===== config.mk =====
export PLATFORM = ihp-sg13g2
export DESIGN_NAME = writeback_stage_flat
export DESIGN_NICKNAME = d
export VERILOG_FILES = /design/src/rtl/wb_pkg.sv /design/src/rtl/wb_if.sv /design/src/rtl/wb_load_queue.sv /design/src/rtl/writeback_stage.sv /design/src/flat_wrapper.sv
export SDC_FILE = /design/constraint.sdc
export NUM_CORES = 1
export LEC_CHECK = 0
export BUFFER_PORTS_ARGS = -buffer_cell sg13g2_buf_4
export CORE_MARGIN = 25
export CORE_UTILIZATION = 50
export CTS_CLUSTER_DIAMETER = 150
export DETAILED_ROUTE_END_ITERATION = 8
export PLACE_DENSITY = 0.83
export SLEW_MARGIN = 25
export SYNTH_ARGS = -nofsm -noshare
export SYNTH_HDL_FRONTEND = slang
export SYNTH_SLANG_ARGS = --single-unit

===== constraint.sdc =====
create_clock -name clk -period 1.3 [get_ports clk]
set_input_delay 0.195 -clock clk [delete_from_list [all_inputs] [get_ports clk]]
set_output_delay 0.195 -clock clk [all_outputs]
set_load 0.05 [all_outputs]

===== src/rtl/wb_pkg.sv =====
`default_nettype none
// ============================================================================
// wb_pkg : shared types and load-formatting helpers for the writeback stage
// Rev 1.0
// ============================================================================
package wb_pkg;

  localparam logic [2:0] F3_LB  = 3'b000;
  localparam logic [2:0] F3_LH  = 3'b001;
  localparam logic [2:0] F3_LW  = 3'b010;
  localparam logic [2:0] F3_LBU = 3'b100;
  localparam logic [2:0] F3_LHU = 3'b101;

  typedef struct packed {
    logic [4:0]  rd;
    logic [31:0] value;
  } wb_entry_t;

  typedef enum logic [0:0] {
    ARB_NORMAL = 1'b0,
    ARB_FORCE  = 1'b1
  } wb_arb_state_e;

  function automatic logic ld_legal(input logic [2:0] f3, input logic [1:0] lo);
    case (f3)
      F3_LB, F3_LBU: ld_legal = 1'b1;
      F3_LH, F3_LHU: ld_legal = ~lo[0];
      F3_LW:         ld_legal = (lo == 2'b00);
      default:       ld_legal = 1'b0;
    endcase
  endfunction

  function automatic logic [31:0] ld_format(input logic [2:0] f3, input logic [1:0] lo,
                                            input logic [31:0] w);
    logic [7:0]  b;
    logic [15:0] h;
    b = w[{lo, 3'b000} +: 8];
    h = lo[1] ? w[31:16] : w[15:0];
    case (f3)
      F3_LB:   ld_format = {{24{b[7]}}, b};
      F3_LBU:  ld_format = {24'b0, b};
      F3_LH:   ld_format = {{16{h[15]}}, h};
      F3_LHU:  ld_format = {16'b0, h};
      default: ld_format = w;
    endcase
  endfunction

endpackage
`default_nettype wire


===== src/rtl/wb_if.sv =====
`default_nettype none
// ============================================================================
// wb_if : ALU / load-response / register-file-write bundle of the writeback stage
// Optional forwarding signals under WB_FORWARD_EN. Rev 1.0
// ============================================================================
interface wb_if;
  logic        alu_valid;
  logic        alu_ready;
  logic [4:0]  alu_rd;
  logic [31:0] alu_result;
  logic        ld_valid;
  logic        ld_ready;
  logic [4:0]  ld_rd;
  logic [2:0]  ld_funct3;
  logic [1:0]  ld_addr_lo;
  logic [31:0] ld_rdata;
  logic        rf_write_enable;
  logic [4:0]  rf_write_address;
  logic [31:0] rf_write_value;
  logic        ld_err;
`ifdef WB_FORWARD_EN
  logic        fwd_valid;
  logic [4:0]  fwd_rd;
  logic [31:0] fwd_value;
  logic [4:0]  fwd_q_rd;
  logic        fwd_q_hit;
  logic [31:0] fwd_q_value;
`endif

  modport master (
    output alu_valid, alu_rd, alu_result,
    output ld_valid, ld_rd, ld_funct3, ld_addr_lo, ld_rdata,
    input  alu_ready, ld_ready,
    input  rf_write_enable, rf_write_address, rf_write_value, ld_err
`ifdef WB_FORWARD_EN
    , input fwd_valid, fwd_rd, fwd_value, fwd_q_hit, fwd_q_value
    , output fwd_q_rd
`endif
  );

  modport slave (
    input  alu_valid, alu_rd, alu_result,
    input  ld_valid, ld_rd, ld_funct3, ld_addr_lo, ld_rdata,
    output alu_ready, ld_ready,
    output rf_write_enable, rf_write_address, rf_write_value, ld_err
`ifdef WB_FORWARD_EN
    , output fwd_valid, fwd_rd, fwd_value, fwd_q_hit, fwd_q_value
    , input fwd_q_rd
`endif
  );
endinterface
`default_nettype wire


===== src/rtl/wb_load_queue.sv =====
`default_nettype none
// ============================================================================
// wb_load_queue : circular FIFO of formatted load results (youngest-first search
// under WB_FORWARD_EN). Rev 1.0
// ============================================================================
module wb_load_queue
  import wb_pkg::*;
#(
  parameter int DEPTH = 2
) (
  input  logic      clk,
  input  logic      rst_n,
  input  logic      push_i,
  input  wb_entry_t push_entry_i,
  input  logic      pop_i,
  output wb_entry_t head_o,
  output logic      full_o,
  output logic      empty_o
`ifdef WB_FORWARD_EN
  , input  logic [4:0]  q_rd_i
  , output logic        q_hit_o
  , output logic [31:0] q_value_o
`endif
);

  localparam int PTR_W = $clog2(DEPTH);
  localparam int CNT_W = PTR_W + 1;

  wb_entry_t        mem_q [DEPTH];
  logic [PTR_W-1:0] wr_ptr_q, rd_ptr_q;
  logic [CNT_W-1:0] count_q;
  logic             w_push, w_pop;

  assign full_o  = (count_q == CNT_W'(DEPTH));
  assign empty_o = (count_q == '0);
  assign w_push  = push_i & ~full_o;
  assign w_pop   = pop_i & ~empty_o;
  assign head_o  = mem_q[rd_ptr_q];

  always_ff @(posedge clk or negedge rst_n) begin
    if (!rst_n) begin
      wr_ptr_q <= '0;
      rd_ptr_q <= '0;
      count_q  <= '0;
    end else begin
      if (w_push) wr_ptr_q <= wr_ptr_q + PTR_W'(1);
      if (w_pop)  rd_ptr_q <= rd_ptr_q + PTR_W'(1);
      case ({w_push, w_pop})
        2'b10:   count_q <= count_q + CNT_W'(1);
        2'b01:   count_q <= count_q - CNT_W'(1);
        default: count_q <= count_q;
      endcase
    end
  end

  // Payload storage needs no reset: the count alone defines which slots are live.
  always_ff @(posedge clk) begin
    if (w_push) mem_q[wr_ptr_q] <= push_entry_i;
  end

`ifdef WB_FORWARD_EN
  always_comb begin
    q_hit_o   = 1'b0;
    q_value_o = '0;
    for (int i = 0; i < DEPTH; i++) begin
      if ((CNT_W'(i) < count_q) && (mem_q[rd_ptr_q + PTR_W'(i)].rd == q_rd_i)) begin
        q_hit_o   = 1'b1;
        q_value_o = mem_q[rd_ptr_q + PTR_W'(i)].value;
      end
    end
  end
`endif

endmodule
`default_nettype wire


===== src/rtl/writeback_stage.sv =====
`default_nettype none
// ============================================================================
// writeback_stage : arbitrates ALU results and queued loads onto one registered
// register-file write port. Optional forwarding via WB_FORWARD_EN. Rev 1.0
// ============================================================================
module writeback_stage
  import wb_pkg::*;
#(
  parameter int LQ_DEPTH     = 2,
  parameter int STARVE_LIMIT = 4
) (
  input logic clk,
  input logic rst_n,
  wb_if.slave bus
);

  localparam int SC_W = (STARVE_LIMIT > 1) ? $clog2(STARVE_LIMIT) : 1;

  wb_arb_state_e   state_q, state_d;
  logic [SC_W-1:0] starve_q, starve_d;
  logic            we_q, we_d;
  logic [4:0]      wa_q, wa_d;
  logic [31:0]     wv_q, wv_d;
  logic            err_q, err_d;

  logic      w_full, w_empty, w_push, w_pop;
  logic      w_alu_acc, w_ld_acc, w_ld_ok, w_ld_live;
  wb_entry_t w_head, w_push_entry;

  assign bus.alu_ready = (state_q == ARB_NORMAL);
  assign bus.ld_ready  = ~w_full;
  assign w_alu_acc     = bus.alu_valid & bus.alu_ready;
  assign w_ld_acc      = bus.ld_valid & bus.ld_ready;
  assign w_ld_ok       = ld_legal(bus.ld_funct3, bus.ld_addr_lo);
  assign w_ld_live     = w_ld_acc & (bus.ld_rd != 5'd0);
  assign w_push        = w_ld_live & w_ld_ok;
  assign w_push_entry  = '{rd: bus.ld_rd, value: ld_format(bus.ld_funct3, bus.ld_addr_lo, bus.ld_rdata)};
  // The head only drains when the ALU cannot be accepted, so writes never collide.
  assign w_pop         = ~w_empty & ((state_q == ARB_FORCE) | ~bus.alu_valid);

  wb_load_queue #(.DEPTH(LQ_DEPTH)) u_lq (
    .clk          (clk),
    .rst_n        (rst_n),
    .push_i       (w_push),
    .push_entry_i (w_push_entry),
    .pop_i        (w_pop),
    .head_o       (w_head),
    .full_o       (w_full),
    .empty_o      (w_empty)
`ifdef WB_FORWARD_EN
    , .q_rd_i     (bus.fwd_q_rd)
    , .q_hit_o    (bus.fwd_q_hit)
    , .q_value_o  (bus.fwd_q_value)
`endif
  );

  always_comb begin
    state_d  = state_q;
    starve_d = starve_q;
    if (w_empty || w_pop) begin
      starve_d = '0;
    end else if ((state_q == ARB_NORMAL) && bus.alu_valid) begin
      starve_d = starve_q + SC_W'(1);
    end
    case (state_q)
      ARB_NORMAL: begin
        if (!w_empty && !w_pop && bus.alu_valid &&
            ((int'(starve_q) + 1) >= (STARVE_LIMIT - 1)))
          state_d = ARB_FORCE;
      end
      ARB_FORCE: begin
        if (w_pop) state_d = ARB_NORMAL;
      end
      default: state_d = ARB_NORMAL;
    endcase
  end

  always_comb begin
    we_d  = 1'b0;
    wa_d  = wa_q;
    wv_d  = wv_q;
    err_d = w_ld_live & ~w_ld_ok;
    if (w_pop) begin
      we_d = 1'b1;
      wa_d = w_head.rd;
      wv_d = w_head.value;
    end else if (w_alu_acc && (bus.alu_rd != 5'd0)) begin
      we_d = 1'b1;
      wa_d = bus.alu_rd;
      wv_d = bus.alu_result;
    end
  end

  always_ff @(posedge clk or negedge rst_n) begin
    if (!rst_n) begin
      state_q  <= ARB_NORMAL;
      starve_q <= '0;
      we_q     <= 1'b0;
      wa_q     <= '0;
      wv_q     <= '0;
      err_q    <= 1'b0;
    end else begin
      state_q  <= state_d;
      starve_q <= starve_d;
      we_q     <= we_d;
      wa_q     <= wa_d;
      wv_q     <= wv_d;
      err_q    <= err_d;
    end
  end

  assign bus.rf_write_enable  = we_q;
  assign bus.rf_write_address = wa_q;
  assign bus.rf_write_value   = wv_q;
  assign bus.ld_err           = err_q;

`ifdef WB_FORWARD_EN
  assign bus.fwd_valid = we_q;
  assign bus.fwd_rd    = wa_q;
  assign bus.fwd_value = wv_q;
`endif

endmodule
`default_nettype wire


===== src/flat_wrapper.sv =====
// flat-port wrapper written by rule: the top's interface ports become plain ports
module writeback_stage_flat import wb_pkg::*;
#(
  parameter int LQ_DEPTH     = 2,
  parameter int STARVE_LIMIT = 4
)
  (clk, rst_n, bus_alu_valid, bus_alu_rd, bus_alu_result, bus_ld_valid, bus_ld_rd, bus_ld_funct3, bus_ld_addr_lo, bus_ld_rdata, bus_alu_ready, bus_ld_ready, bus_rf_write_enable, bus_rf_write_address, bus_rf_write_value, bus_ld_err);
  wb_if bus_i ();
  input logic clk;
  input logic rst_n;
  input wire logic [$bits(bus_i.alu_valid)-1:0] bus_alu_valid;
  input wire logic [$bits(bus_i.alu_rd)-1:0] bus_alu_rd;
  input wire logic [$bits(bus_i.alu_result)-1:0] bus_alu_result;
  input wire logic [$bits(bus_i.ld_valid)-1:0] bus_ld_valid;
  input wire logic [$bits(bus_i.ld_rd)-1:0] bus_ld_rd;
  input wire logic [$bits(bus_i.ld_funct3)-1:0] bus_ld_funct3;
  input wire logic [$bits(bus_i.ld_addr_lo)-1:0] bus_ld_addr_lo;
  input wire logic [$bits(bus_i.ld_rdata)-1:0] bus_ld_rdata;
  output wire logic [$bits(bus_i.alu_ready)-1:0] bus_alu_ready;
  output wire logic [$bits(bus_i.ld_ready)-1:0] bus_ld_ready;
  output wire logic [$bits(bus_i.rf_write_enable)-1:0] bus_rf_write_enable;
  output wire logic [$bits(bus_i.rf_write_address)-1:0] bus_rf_write_address;
  output wire logic [$bits(bus_i.rf_write_value)-1:0] bus_rf_write_value;
  output wire logic [$bits(bus_i.ld_err)-1:0] bus_ld_err;
  assign bus_i.alu_valid = bus_alu_valid;
  assign bus_i.alu_rd = bus_alu_rd;
  assign bus_i.alu_result = bus_alu_result;
  assign bus_i.ld_valid = bus_ld_valid;
  assign bus_i.ld_rd = bus_ld_rd;
  assign bus_i.ld_funct3 = bus_ld_funct3;
  assign bus_i.ld_addr_lo = bus_ld_addr_lo;
  assign bus_i.ld_rdata = bus_ld_rdata;
  assign bus_alu_ready = bus_i.alu_ready;
  assign bus_ld_ready = bus_i.ld_ready;
  assign bus_rf_write_enable = bus_i.rf_write_enable;
  assign bus_rf_write_address = bus_i.rf_write_address;
  assign bus_rf_write_value = bus_i.rf_write_value;
  assign bus_ld_err = bus_i.ld_err;
  writeback_stage #(.LQ_DEPTH(LQ_DEPTH), .STARVE_LIMIT(STARVE_LIMIT)) u_core (.clk(clk), .rst_n(rst_n), .bus(bus_i));
endmodule

Yosys cells after proc, flatten, opt, wreduce, memory -nomap -nowiden. Memories as Yosys holds them, arrays and structs flattened. Index checks and enable logic that the tools add are counted.

$add $sub $neg: 6. Order comparisons: 1. Equality and inequality tests: 7. Shift-type cells: 1. Muxes and demuxes: 17. Bitwise logic cells: 15. Reductions and logical operators: 18.

Operator list (count): 32-bit one-hot mux with 4 select lines (1); 32-bit two-way mux (2); 32-bit by 3-bit >= comparator with 1-bit output (second input constant) (1); 32-bit by 6-bit indexed part select with 8-bit output (1); 16-bit two-way mux (1); 5-bit two-way mux (2); 5-bit nonzero test (2); 1-bit AND (8); 3-bit == test (second input constant) (2); 1-bit two-way mux (6); 1-bit inverter (6); 2-bit nonzero test (3); 1-bit logical AND (5); 2-bit by 1-bit adder with 2-bit output (second input constant) (2); 2-bit == test (second input constant) (2); 2-bit logical NOT (2); 2-bit two-way mux (2); 2-bit one-hot mux with 2 select lines (1); 2-bit OR reduction (2); 2-bit by 1-bit adder with 3-bit output (second input constant) (1); 3-bit by 1-bit == test with 1-bit output (second input constant) (1); 3-bit by 2-bit == test with 1-bit output (second input constant) (1); 3-bit logical NOT (1); 1-bit one-hot mux with 3 select lines (1); other kinds (7) (9).

Register bits after elaboration: 46. Memory bits (writable): 74. Bits of input ports: 83. Logic and storage cells: 75. Memories kept: 1.

Memory list: u_core.u_lq.mem_q (words 2, bits a word 37, rd ports 1, clocked after memory_dff 0, write ports 1, RTL line wb_load_queue.sv:29) `wb_entry_t mem_q [DEPTH];`.

Logic depth before layout (Yosys ltp). Gate-level depths: netlist (run 1).

Word-level depth: 9. Depth in mapped cells: 9. Gate-level depth less buffers: 5.

By module. Synthesis (run 1) repeated with hierarchy kept, for this count alone.

Cell total of the unflattened synthesis: 614. Area total of the unflattened synthesis: 11930.7 um2.

Modules (own cells, without submodules): wb_load_queue (times used 1, cells an instance 223, area each 6419.3 um2); writeback_stage (times used 1, cells an instance 391, area each 5511.4 um2).

Least setup slack after synthesis (run 1). OpenSTA, ideal clock, no wires.

Kind: input port to flip-flop. From: in bus_ld_addr_lo[1]. To: mem u_core.u_lq.mem_q[0][4] (netlist bit). Library setup time: 118 ps. Data arrival time: 983 ps. Required time: 1182 ps. Slack: 199 ps. Stages: 8. Cells stage by stage: buf_4 > nor4_2 > or2_1 > buf_2 > nand3b_1 > buf_4 > buf_8 > mux2_1.

Word-level cells in the longest chain between the ends: 6. Elaborated cells on any way between the ends: 9. Those cells by class: 1 x shift; 5 x mux; 2 x bitwise; 1 x reduce/logical.

RTL lines: start, declared (RTL line flat_wrapper.sv:17) `input wire logic [$bits(bus_i.ld_addr_lo)-1:0] bus_ld_addr_lo;`; branches (longest 6 deep; another with 32-bit by 6-bit indexed part select with 8-bit output); end, declared (RTL line wb_load_queue.sv:29).

Parallel ways; which one is timed is not known.

Worst setup path after layout (run 1).
From: reg u_core.u_lq.count_q[0]. To: mem u_core.u_lq.mem_q[0][17] (netlist bit).

Word-level cells in the longest chain between the ends: 8.

RTL lines: start, declared (RTL line wb_load_queue.sv:31) `logic [CNT_W-1:0] count_q;`; start signal, assigned (RTL line wb_load_queue.sv:49) `2'b10: count_q <= count_q + CNT_W'(1);`; start signal, assigned (RTL line wb_load_queue.sv:50) `2'b01: count_q <= count_q - CNT_W'(1);`; start signal, assigned (RTL line wb_load_queue.sv:51) `default: count_q <= count_q;`; 2-bit == test * (RTL line wb_load_queue.sv:34) `assign full_o = (count_q == CNT_W'(DEPTH));`; 1-bit inverter * (RTL line wb_load_queue.sv:36, writeback_stage.sv:31); 1-bit AND (RTL line writeback_stage.sv:33) `assign w_ld_acc = bus.ld_valid & bus.ld_ready;`; 1-bit AND (RTL line writeback_stage.sv:35) `assign w_ld_live = w_ld_acc & (bus.ld_rd != 5'd0);`; 1-bit AND (RTL line writeback_stage.sv:36) `assign w_push = w_ld_live & w_ld_ok;`; 1-bit AND * (RTL line wb_load_queue.sv:36) `assign w_push = push_i & ~full_o;`; 1-bit two-way mux * (RTL line wb_load_queue.sv:58) `if (w_push) mem_q[wr_ptr_q] <= push_entry_i;`; 1-bit two-way mux (implied by the code) * (RTL line wb_load_queue.sv:58).

Mark *: on every way between the ends. The rest lies on a longest branch, timed or not.

==> metrics, run 1 <==
WL Metal2=~15,000 um; DRT Wirelength=about 27,000 um; global route total overflow=0; Hold Fails Final Rpt=0; status=complete, but fails checks; Rows=39; vias in the first global route=roughly 5,400; largest net degree at the start of global routing=17; CP Capture Type=flip-flop; startpoint types=flip-flop; Final Critical Period=roughly 1.3 ns; CTS tree=done; Synth area leaders=dfrbpq_1 52%, mux2_1 16%, a21oi_1 7.3%, a22oi_1 4.6%, nor2_1 2.7%; Seq/Total Area, Yosys=52.4%; register area=between 5000 and 6000 um^2; via/cell ratio=6.06; dominant synthesized flop cell=dfrbpq_1; dpl cells=between 800 and 900; register clock-pin slew on the reported worst setup and hold paths=approximately 0.030 ns; Max-Cap Viols=0; DP Wirelength=between 20,000 and 25,000 um; final std cells w/o fill=a little under 900; Final Wtd Congestion=~0.60; crit path DAT=1.49 ns; Fmax=790 MHz; I/O pins=approximately 120; Metal3 wire length=approximately 11,000 um; Num CTS Buffers=a little under 50; Distinct cells, synth=33; chip width=200 um; Vias=about 5,400; chip height=roughly 200 um; Req. time, crit path=around 1.5 ns; Synth Area per Inst=18.8 um^2; Cell Area, Synth=approximately 11,000 um^2; initial antenna violation count=0; endpoints failing setup=0; failing checks=fanout limit; later-pin clock latency in the skew report=0.37 ns; VDD IR-drop max=21,700 uV; Die ar.=39,900 um^2; commonest non-fill, non-tap cells in the layout=133 x buf_4, 119 x dfrbpq_1, 96 x mux2_1, 86 x a21oi_1, 74 x tiehi; max-fanout violation count=1; Layout area overhead=37.3%; static leakage=564 nW; area share of the largest cell type after synthesis=52.4%; Max Slew Vio Count=0; Iter 0 DRT Violations=around 440; Worst-Margin Slew=roughly 0.23 ns; Fill cells=~940; WHS=about 0.043 ns; Slew HR=about nine tenths; Remaining DRCs=0; Synth area leader=dfrbpq_1; Initial DRT Pass Iterations=5; Yosys warnings=1; final instance area=between 15,000 and 20,000 um^2; number of nets in the layout=around 960; critical path peak fanout=8; Hold WC Path Type=input pin to flip-flop; Tap Cells=0; share of cells above drive strength 1=about 25%; core area=roughly 22,000 um^2; Tcrit/Tclk final=between 90 and 100%; Setup TNS Final=0 ns; drt wl/cell=roughly 30 um; Yosys reg bits=between 100 and 150; post-synthesis cell count=596; clock root cell=buf_8; first-pass GRT wire length=40,500 um; DR WL Metal4=1370 um; critical path class=flip-flop to flip-flop; clock sinks=120; Initial Util=51.0%; Clock Path Buffers=3; Final Skew=about 0.015 ns; Tot GR Track Use=just over 9%; PwrDens=between 1000 and 1500 nW/um^2; Routed Antenna Nets=0; Multi-input gate area=4470 um^2; H-Tree Depth=5; Area after DPL=13,800 um^2; IO Port Bufs=roughly 120; most common cell after layout, fill and taps aside=buf_4; Antenna Cells=0
critical path, stage by stage, from the launching register on:
cell	delay, ns
dfrbpq_2	0.20
inv_4	0.04
a221oi_1	0.15
buf_2	0.12
nand3b_1	0.17
buf_8	0.14
buf_1	0.07
buf_4	0.09
a21oi_2	0.06
a22oi_1	0.07
cell usage after synthesis (2+ instances only):
cell type and number:
buf_1 20, xnor2_1 4, buf_16 2, dfrbpq_1 120, mux2_1 96, a21oi_2 2, a221oi_1 2, a21oi_1 90
nand2b_1 2, and3_1 2, a22oi_1 48, nand2_1 19, buf_2 10, nor2_1 42, or2_1 2, a21o_1 14
buf_4 12, inv_1 42, and2_1 2, nor3_1 2, buf_8 6, o21ai_1 15, nor2b_1 32
power breakdown:
part | internal (mW) | total (mW) | switching, mW
registers | 7.41 | 8.02 | 0.606
clock network | 3.66 | 5.13 | 1.48
logic | 2.64 | 5.61 | 2.97
kinds of logic (layout without fill, tap and decap cells):
logic type	Yosys count	after routing	synth area share (%)
AOI/OAI and AO/OA	171	171	15.2
DFF	120	120	52.4
muxes	96	96	15.5
buffers and inverters	93	310	7.86
and+or+nand+nor	110	110	8.22
other	1	74	0.0647
xor gates and xnor gates	5	5	0.647
area by class of cell:
class / instances / share of cell area (%)
Clock buffer: 49 / 9.77
Timing Repair Buffer: 210 / 17.7
Clock inverter: 8 / 0.283
Inverter: 43 / 1.55
Multi-Input combinational cell: 382 / 29.0
Sequential cell: 120 / 38.2
Tie cell: 74 / 3.49
flip-flops by register name (all words and copies together) (netlist names):
signal	flops
u_core.bus.ld_err	1
u_core.u_lq.rd_ptr_q	1
u_core.u_lq.mem_q	74
u_core.u_lq.wr_ptr_q	1
u_core.bus.rf_write_address	5
u_core.u_lq.count_q	2
u_core.bus.rf_write_value	32
u_core.bus.rf_write_enable	1
u_core.starve_q	2
u_core.state_q	1
per-layer routing:
layer,track usage [%],vias to the layer above,part of all wire [%]
Metal2,24.3,2482,54
Metal4,0.461,0,5.1
Metal5,0,-,0
Metal3,12.8,202,41
Metal1,-,2683,-
worst paths after layout:
kind | end | cells past startpoint | start | slack [ns]
max | u_core.u_lq.mem_q[0][17] | 9 | u_core.u_lq.count_q[0] | 0.03
min | u_core.u_lq.mem_q[0][35] | 2 | bus_ld_rd[3] | 0.04
max reg2reg | u_core.u_lq.mem_q[0][17] | 9 | u_core.u_lq.count_q[0] | 0.03
min reg2reg | u_core.starve_q[0] | 1 | u_core.starve_q[0] | 0.27
max in group asynchronous | u_core.bus.rf_write_value[22] | 2 | rst_n | 0.92
min in group asynchronous | u_core.bus.rf_write_value[15] | 1 | rst_n | 0.06
repair_timing:
item,CTS,global route
hold buffers,0,2
setup buffers,1,3
hold endpoints to repair,0,3
pin swaps,1,3
gates resized for setup,0,9
endpoints found under the setup margin,1,56
stage by stage:
step / util (%) / worst slack [ns] / power (mW)
after floorplan: - / 0.199 / 11.5
after global placement: 62.5 / 0.0415 / 13.3
after detailed placement: 62.5 / -0.143 / 13.5
after CTS: 69.6 / 0.0304 / 18.8
after global routing: 70.0 / -0.104 / 19.5
final: 70.0 / 0.0337 / 18.8
Note: power is estimated with default switching activity, not from simulation.
==> inputs of run 2 (changes only) <==
PLACE_DENSITY = 0.74   (was 0.83)
REMOVE_ABC_BUFFERS = 1   (was not set)
==> run 2 against run 1 <==
The run still ends with fanout limit unresolved. Sequential power shrank 0.5%. Final area rose by 0.62%. Combinational power down 3%. Fmax rose by 2.5%. Clock power hardly changed. Global-route usage fell by 0.18 points. Critical endpoint is now u_core.u_lq.mem_q[1][22].
==> metrics, run 2 (synthesized netlist as in run 1, its figures left out) <==
Worst-Margin Slew=approximately 0.43 ns; Max-Cap Viols=0; later-pin clock latency in the skew report=approximately 0.36 ns; Vias=roughly 5,200; VDD IR-drop max=~13,000 uV; initial antenna violation count=0; clock root cell=buf_8; CP startpoint=u_core.u_lq.count_q[0]; vias in the first global route=around 5,500; commonest non-fill, non-tap cells in the layout=134 x buf_4, 119 x dfrbpq_1, 96 x mux2_1, 89 x a21oi_1, 74 x tiehi; Iter 0 DRT Violations=approximately 340; Tot GR Track Use=between 8 and 9%; CTS tree=done; dpl cells=842; CP Capture Type=flip-flop; via/cell ratio=5.77; Routed Antenna Nets=0; Final Skew=~0.0063 ns; Slew HR=slightly above 80%; Max Slew Vio Count=0; Antenna Cells=0; endpoints failing setup=0; most common cell after layout, fill and taps aside=buf_4; status=complete, but fails checks; Req. time, crit path=roughly 1.5 ns; startpoint types=flip-flop; IO Port Bufs=roughly 120; Initial DRT Pass Iterations=4; register clock-pin slew on the reported worst setup and hold paths=approximately 0.030 ns; DP Wirelength=roughly 20,000 um; critical path peak fanout=7; I/O pins=124; Net Switching=a little under 5 mW; PwrDens=~1200 nW/um^2; Hold Fails Final Rpt=0; number of nets in the layout=979; largest net degree at the start of global routing=17; clock sinks=120; Initial Util=around half; Rows=39; Layout area overhead=38.2%; Largest register FFs=74; failing checks=fanout limit; crit path DAT=approximately 1.5 ns; Remaining DRCs=0; Clock power frac=27.7%; Area after DPL=13,900 um^2; Comb pwr share=slightly below 30%; r2r startpoint=u_core.u_lq.count_q[0]; Sw Ratio=a little over a quarter; Fmax=between 800 and 900 MHz; final instance area=about 15,000 um^2; Most Crowded Layer GR=Metal2; DRT Wirelength=25,800 um; Clock Path Buffers=3; core area=approximately 22,000 um^2; first-pass GRT wire length=between 30,000 and 40,000 um; Metal3 GRT Util=roughly an eighth; Die ar.=roughly 40,000 um^2; max-fanout violation count=1; Reg power frac=a little over two fifths; Setup TNS Final=0 ns; GR Util Metal2=a little under a quarter; critical path class=flip-flop to flip-flop; Hold WC Path Type=input pin to flip-flop; total power=18.5 mW; global route total overflow=0; grt Metal4 use=less than 1%; Tap Cells=0; static leakage=~540 nW; chip width=between 150 and 200 um; chip height=approximately 200 um; final std cells w/o fill=roughly 900; Hold Path Origin=bus_ld_rdata[30]; Final Wtd Congestion=between 0.5 and 0.6; Cell Int Power=roughly 14 mW; Final Critical Period=between 1 and 1.5 ns; drt wl/cell=28.6 um; Fill cells=1,000; share of cells above drive strength 1=between 20 and 25%; Num CTS Buffers=between 40 and 50; Biggest register=u_core.u_lq.mem_q; H-Tree Depth=5; Tcrit/Tclk final=a little over nine tenths
==> run 2: cell types whose count changed in the layout (fill, tap and decap cells not counted) <==
| cell | previous run | this run |
|---|---|---|
| a21oi_1 | 86 | 89 |
| dlygate4sd3_1 | 2 | 0 |
| buf_4 | 133 | 134 |
| a21oi_2 | 6 | 3 |
| buf_1 | 49 | 62 |
| buf_2 | 14 | 18 |
==> run 2: final timing paths <==
path                       slack, ns                       endpoint  cells past startpoint
setup / recovery                0.06       u_core.u_lq.mem_q[1][22]                      9
hold / removal                  0.05       u_core.u_lq.mem_q[0][30]                      3
setup reg to reg                0.06       u_core.u_lq.mem_q[1][22]                      9
hold reg to reg                 0.28       u_core.u_lq.mem_q[0][32]                      2
max in group asynchronous       0.77   u_core.bus.rf_write_value[4]                      3
min in group asynchronous       0.24  u_core.bus.rf_write_value[21]                      2
==> run 2: metrics by stage <==
step                      setup WS, ns  util, %  hold slack (ns)
final                           0.0648     70.4           0.0466
after global routing           -0.0213     70.4           0.0300
after CTS                       0.0280     70.2           0.0235
after detailed placement        -0.173     63.1            0.259
after global placement         0.00949     63.1            0.252
after floorplan                  -1.64        -            0.244
==> run 2: power by group through the flow <==
stage          logic (mW)  registers (mW)  clock network [mW]
2_1_floorplan        2.56            8.86                   0
3_3_place_gp         5.25            7.95                   0
3_5_place_dp         5.39            8.02                   0
4_1_cts              5.45            8.00                5.16
5_1_grt              5.85            8.12                5.36
6_report             5.42            7.98                5.14
==> run 2: layer usage <==
layer / routed length [um] / part of all wire (%)
Metal2: 14600 / 57
Metal4: 823 / 3.2
Metal5: 0 / 0
Metal3: 10400 / 40
==> run 2: timing repair <==
action,4_1_cts,5_1_grt
setup buffers,2,1
gates resized for setup,2,7
pin swaps,3,3
hold buffers,0,0
endpoints found under the setup margin,5,7
==> run 2: final cells by class <==
class | count | area, um^2 | share of cell area, %
multi-input cells | 382 | 4450 | 28.7
flip-flops and latches | 120 | 5880 | 37.9
tie cells | 74 | 537 | 3.47
clock buffers | 49 | 1500 | 9.71
repair buffers | 226 | 2840 | 18.3
clock inverters | 8 | 43.5 | 0.281
inverters | 43 | 240 | 1.55
==> run 2: worst max-delay path, cell delays in order, from the launching register on <==
cell and delay (ns):
dfrbpq_2 0.21, inv_4 0.04, a221oi_1 0.21, nand3_1 0.12, buf_2 0.11, buf_1 0.09, buf_8 0.09, buf_4 0.10
a21oi_1 0.07, a22oi_1 0.06
